===== src/rtl/vault_work_dispatcher.sv =====
// vault_work_dispatcher: host job intake, one-entry pending buffer, work_package
// driver for the mining core, and per-job result return (found nonce or timeout).
module vault_work_dispatcher #(
    parameter int HDR_W          = 640,
    parameter int ID_W           = 8,
    parameter int SETTLE_CYCLES  = 4,
    parameter int TIMEOUT_CYCLES = 1000000
) (
    input  logic             clk,
    input  logic             rst_n,
    input  logic             job_valid,
    output logic             job_ready,
    input  logic [HDR_W-1:0] job_header,
    input  logic [ID_W-1:0]  job_id,
    input  logic             abort,
    output logic [HDR_W-1:0] work_package,
    input  logic [31:0]      golden_nonce,
    output logic             res_valid,
    input  logic             res_ready,
    output logic [31:0]      res_nonce,
    output logic [ID_W-1:0]  res_job_id,
    output logic             res_found,
    output logic             busy,
    output logic [15:0]      jobs_done
);

    typedef enum logic [1:0] {IDLE, SETTLE, MINE, REPORT} state_t;

    state_t            r_state, w_next;
    logic              r_pend_full;
    logic [HDR_W-1:0]  r_pend_hdr;
    logic [ID_W-1:0]   r_pend_id;
    logic [ID_W-1:0]   r_active_id;
    logic [HDR_W-1:0]  r_work_package;
    logic [31:0]       r_settle_cnt;
    logic [31:0]       r_timer;
    logic              r_res_valid;
    logic [31:0]       r_res_nonce;
    logic              r_res_found;
    logic [15:0]       r_jobs_done;

    logic w_push, w_load, w_found, w_timeout, w_done;

    // Handshake and event decode; abort outranks found/timeout via the FSM order.
    assign w_push    = job_valid && !r_pend_full;
    assign w_load    = (r_state == IDLE) && r_pend_full;
    assign w_found   = (r_state == MINE) && !abort && (golden_nonce != 32'd0);
    assign w_timeout = (r_state == MINE) && !abort && (golden_nonce == 32'd0) &&
                       (r_timer == 32'(TIMEOUT_CYCLES - 1));
    assign w_done    = (r_state == REPORT) && res_ready;

    assign job_ready    = !r_pend_full;
    assign work_package = r_work_package;
    assign res_valid    = r_res_valid;
    assign res_nonce    = r_res_nonce;
    assign res_found    = r_res_found;
    assign res_job_id   = r_active_id;
    assign busy         = (r_state != IDLE);
    assign jobs_done    = r_jobs_done;

    // State register.
    always_ff @(posedge clk or negedge rst_n) begin
        if (!rst_n) r_state <= IDLE;
        else        r_state <= w_next;
    end

    // Next-state logic.
    always_comb begin
        w_next = r_state;
        case (r_state)
            IDLE:    if (r_pend_full) w_next = SETTLE;
            SETTLE:  if (abort) w_next = IDLE;
                     else if (r_settle_cnt == 32'd0) w_next = MINE;
            MINE:    if (abort) w_next = IDLE;
                     else if (w_found || w_timeout) w_next = REPORT;
            REPORT:  if (res_ready) w_next = IDLE;
            default: w_next = IDLE;
        endcase
    end

    // Pending slot: push only when empty, pop only when full, so they never collide.
    always_ff @(posedge clk or negedge rst_n) begin
        if (!rst_n) begin
            r_pend_full <= 1'b0;
            r_pend_hdr  <= '0;
            r_pend_id   <= '0;
        end else if (w_push) begin
            r_pend_full <= 1'b1;
            r_pend_hdr  <= job_header;
            r_pend_id   <= job_id;
        end else if (w_load) begin
            r_pend_full <= 1'b0;
        end
    end

    // Load the active job into the mining core; header holds until the next load.
    always_ff @(posedge clk or negedge rst_n) begin
        if (!rst_n) begin
            r_work_package <= '0;
            r_active_id    <= '0;
        end else if (w_load) begin
            r_work_package <= r_pend_hdr;
            r_active_id    <= r_pend_id;
        end
    end

    // Settle countdown masks stale nonces; mine timer counts MINE cycles.
    always_ff @(posedge clk or negedge rst_n) begin
        if (!rst_n) begin
            r_settle_cnt <= '0;
            r_timer      <= '0;
        end else begin
            if (w_load)
                r_settle_cnt <= 32'(SETTLE_CYCLES - 1);
            else if (r_state == SETTLE && r_settle_cnt != 32'd0)
                r_settle_cnt <= r_settle_cnt - 32'd1;
            if (r_state == SETTLE)
                r_timer <= '0;
            else if (r_state == MINE)
                r_timer <= r_timer + 32'd1;
        end
    end

    // Result capture and completion count.
    always_ff @(posedge clk or negedge rst_n) begin
        if (!rst_n) begin
            r_res_valid <= 1'b0;
            r_res_nonce <= '0;
            r_res_found <= 1'b0;
            r_jobs_done <= '0;
        end else if (w_found || w_timeout) begin
            r_res_valid <= 1'b1;
            r_res_nonce <= w_found ? golden_nonce : 32'd0;
            r_res_found <= w_found;
        end else if (w_done) begin
            r_res_valid <= 1'b0;
            r_jobs_done <= r_jobs_done + 16'd1;
        end
    end

endmodule


===== config.mk =====
export PLATFORM = ihp-sg13g2
export DESIGN_NAME = vault_work_dispatcher
export DESIGN_NICKNAME = d
export VERILOG_FILES = /design/src/rtl/vault_work_dispatcher.sv
export SDC_FILE = /design/constraint.sdc
export NUM_CORES = 2
export LEC_CHECK = 0
export BUFFER_PORTS_ARGS = -buffer_cell sg13g2_buf_2
export CORE_ASPECT_RATIO = 1.4
export CORE_MARGIN = 20
export CORE_UTILIZATION = 49
export CTS_CLUSTER_DIAMETER = 100
export DETAILED_ROUTE_END_ITERATION = 6
export PLACE_DENSITY = 0.73
export SLEW_MARGIN = 0
export SYNTH_ARGS = -nofsm -noshare
export SYNTH_HDL_FRONTEND = slang
export SYNTH_SLANG_ARGS = --single-unit

===== constraint.sdc =====
create_clock -name clk -period 2.1 [get_ports clk]
set_clock_uncertainty 0.2 [all_clocks]
set_input_delay 0.105 -clock clk [delete_from_list [all_inputs] [get_ports clk]]
set_output_delay 0.105 -clock clk [all_outputs]
set_load 0.03 [all_outputs]

==> summary.txt <==
startpoint types: flop
Metal4 wire length: 31300 µm
CTS Hold Bufs: 1077
Worst VDD drop: 28700 µV
# Taps: 0
Cell Chain, Critical Path: nor3_2 > nand4_1 > nor3_1 > a21oi_1 > o21ai_1 > dlygate4sd3_1
fin. max-slew vios: 0
P per Cell Area: 835 nW/µm²
Syn Area/Cell: 29.2 µm²
switching power: 34.5 mW
final worst slack: 0.151 ns
Cell Area, Synth: 99500 µm²
total grt overflow: 0
fill count: 6535
die width: 421 µm
critical path class: flop to flop
PostCTS Resize Cnt: 0
max-fanout violation count: 1
Yosys top cell area share: 69.5%
Switching Fraction: 28.2%
GRT Resource Usage Total: 15.9%
Seq pwr share: 50.2%
CP max stage cell: dlygate4sd3_1
Stages on worst setup path: 6
Metal4 Use GR: 1.28%
DPL Wire Length: 207000 µm
Top delay family on crit path: simple AND/OR/NAND/NOR gates
Worst EP arrival: 2.05 ns
max-cap viol count: 0
final hold violations: 0
Warnings, synthesis: 1
Synth Instances: 3414
die area: 241000 µm²
Final setup viols: 0
Tcrit/Tclk final: 92.8%
Crit path required time: 2.20 ns
CTS buffer count: 228
Internal: 87.9 mW
vias in the first global route: 44100
core area: 201000 µm²
CTS Buffer Depth: 4
TritonCTS clock tree: built
critical path launch point: r_settle_cnt[11]
GRT busiest layer: Metal2
IO Count: 1385
CP Max Fanout: 6
largest net degree at the start of global routing: 17
Post-CTS Repair Setup Buffers: 0
Reg2Reg Capture Point: r_state[1]
top cells by area, synth: dfrbpq_1 (70%), mux2_1 (24%), buf_1 (0.93%)
unrepaired setup endpoints after global routing: false
Leakage: 5250 nW
first-pass GRT wire length: 424000 µm
Routed Metal2 length: 171000 µm
Remaining DRCs: 0
clock root cell: buf_16
Post-DP Area: 115000 µm²
Period minus WS final: 1.95 ns
CP bufs+invs: 1
CP endpoint: r_state[1]
number of nets in the layout: 7317
initial antenna violation count: 26
Synth Flop Type: dfrbpq_1
Max stage delay on crit path: 0.38 ns
total wire length: 352000 µm
Setup TNS Final: 0 ns
most frequent cells after synthesis: dfrbpq_1 (1413), mux2_1 (1311), buf_1 (128), buf_2 (86), o21ai_1 (54)
Max Freq: 513 MHz
Die Y: 573 µm
Via Count: 47000
Comb pwr share: 28.6%
Worst slew margin: 80.9%
DR pass1 iterations: 5
Metal2 Track Usage GR: 38.5%
post-route cell area: 147000 µm²
measured slew at the worst slew-check pin: 0.480 ns
DP Worst Slack: 0.238 ns
failing checks: max-fanout violations
worst skew pair latency: 0.43 ns
Distinct cells, synth: 34
Sink Count: 1413
status: complete, but fails checks
Metal3 usage: 25.0%
Initial Util: 49.4%
Metal3 WL: 147000 µm
Synth Register Bits: 1413
Reg2Reg Depth: 6
floorplan row count: 140
WL/cell: 52.8 µm
hold_sp: job_header[584]
1st-iter DRT viols: 4660
Area growth, synth to finish: 47.3%
FF-to-FF setup slack: 0.15 ns
crit end category: flop
post-synth net total: 4099
count leader, synth: dfrbpq_1
vias per cell: 7.06
Seq/Total Area, Yosys: 69.5%
GP Congestion: 0.714
clock network fraction of total power: 21.1%
layout cell share with drive strength beyond 1: 26.0%
H-tree depth: 5
worst min path class: input pin to flop
Reg clk slew, reported paths: 0.03 ns
Routed Antenna Nets: 0
post-synth top area cell: dfrbpq_1
R2R Path Start: r_settle_cnt[11]
Port Buffers: 1384
-- sequential cells by signal, summed over array words and instances (netlist names) --
name          count
res_valid         1
r_timer          32
r_pend_id         8
jobs_done        16
r_pend_hdr      640
res_found         1
work_package    640
res_nonce        32
r_state           2
r_pend_full       1
res_job_id        8
r_settle_cnt     32
-- cells in the final DEF (no fill, tap or decap) --
master         count
buf_2           1440
dfrbpq_1        1413
mux2_1          1311
dlygate4sd3_1   1271
buf_1            479
buf_16           244
o21ai_1           54
and2_1            49
a21o_1            41
nand2_1           38
nor2_1            34
nand3_1           34
inv_1             25
nor3_1            22
nor4_1            21
nand4_1           19
buf_8             19
a21oi_1           17
nand2b_1          16
and4_1            13
xnor2_1           13
buf_4             11
or4_1             10
nor2b_1            9
a22oi_1            8
or3_1              7
antennanp          6
nand3b_1           5
and3_1             4
xor2_1             4
nor3_2             4
nor4_2             3
or2_1              3
nor2_2             2
a21oi_2            1
a221oi_1           1
nand2b_2           1
inv_4              1
inv_2              1
-- how the worst min path moves through the flow --
stage | end | slack, ns | depth (start not counted)
finish | r_pend_hdr[584] | 0.08 | 3
CTS | r_pend_hdr[173] | -0.39 | 2
floorplan | jobs_done[0] | 0.002 | 0
global placement | jobs_done[15] | 0.07 | 1
global route | r_pend_hdr[584] | -0.02 | 3
detailed placement | jobs_done[15] | 0.08 | 1
-- metrics by stage --
stage               instances  utilization [%]  hold WS (ns)  power (mW)
global route             6653             72.8       -0.0211         125
finish                   6654             72.8        0.0757         122
CTS                      6454             71.2        -0.395         117
global placement         5131             57.0        0.0713        90.0
detailed placement       5131             57.0        0.0820        90.6
floorplan                3414                -       0.00201        78.2
-- routing by layer --
metal | vias to the layer above | part of all wire, %
Metal1 | 19700 | -
Metal3 | 3186 | 42
Metal5 | - | 0.52
Metal2 | 23900 | 49
Metal4 | 159 | 8.9
-- worst min-delay path: stages --
cell           delay (ns)
dlygate4sd3_1        0.35
buf_2                0.09
mux2_1               0.09
-- power by group through the flow --
stage | registers, mW | clock network [mW] | logic [mW]
after floorplan | 63.8 | 0 | 14.4
after global placement | 59.7 | 0 | 30.2
after detailed placement | 59.9 | 0 | 30.7
after CTS | 59.8 | 25.0 | 32.1
after global routing | 62.1 | 26.6 | 36.2
final | 61.5 | 25.9 | 35.1
-- logic make-up (layout without fill, tap and decap cells) --
group | count (synthesis) | count (layout) | synth area share [%]
simple gates | 294 | 294 | 2.88
compound gates | 122 | 122 | 1.29
buf+inv | 257 | 3491 | 2.13
flops | 1413 | 1413 | 69.5
mux | 1311 | 1311 | 23.9
other cells | 0 | 6 | 0
xor+xnor | 17 | 17 | 0.248
-- cell type report --
type | instances | area (µm²) | area share, %
flip-flops and latches | 1413 | 69200 | 47.2
repair buffers | 3221 | 37900 | 25.9
multi-input cells | 1744 | 28200 | 19.2
clock buffers | 243 | 11000 | 7.52
inverters | 24 | 131 | 0.0891
diodes | 6 | 32.7 | 0.0223
clock inverters | 3 | 23.6 | 0.0161
Power figures use the tool's default switching activity.
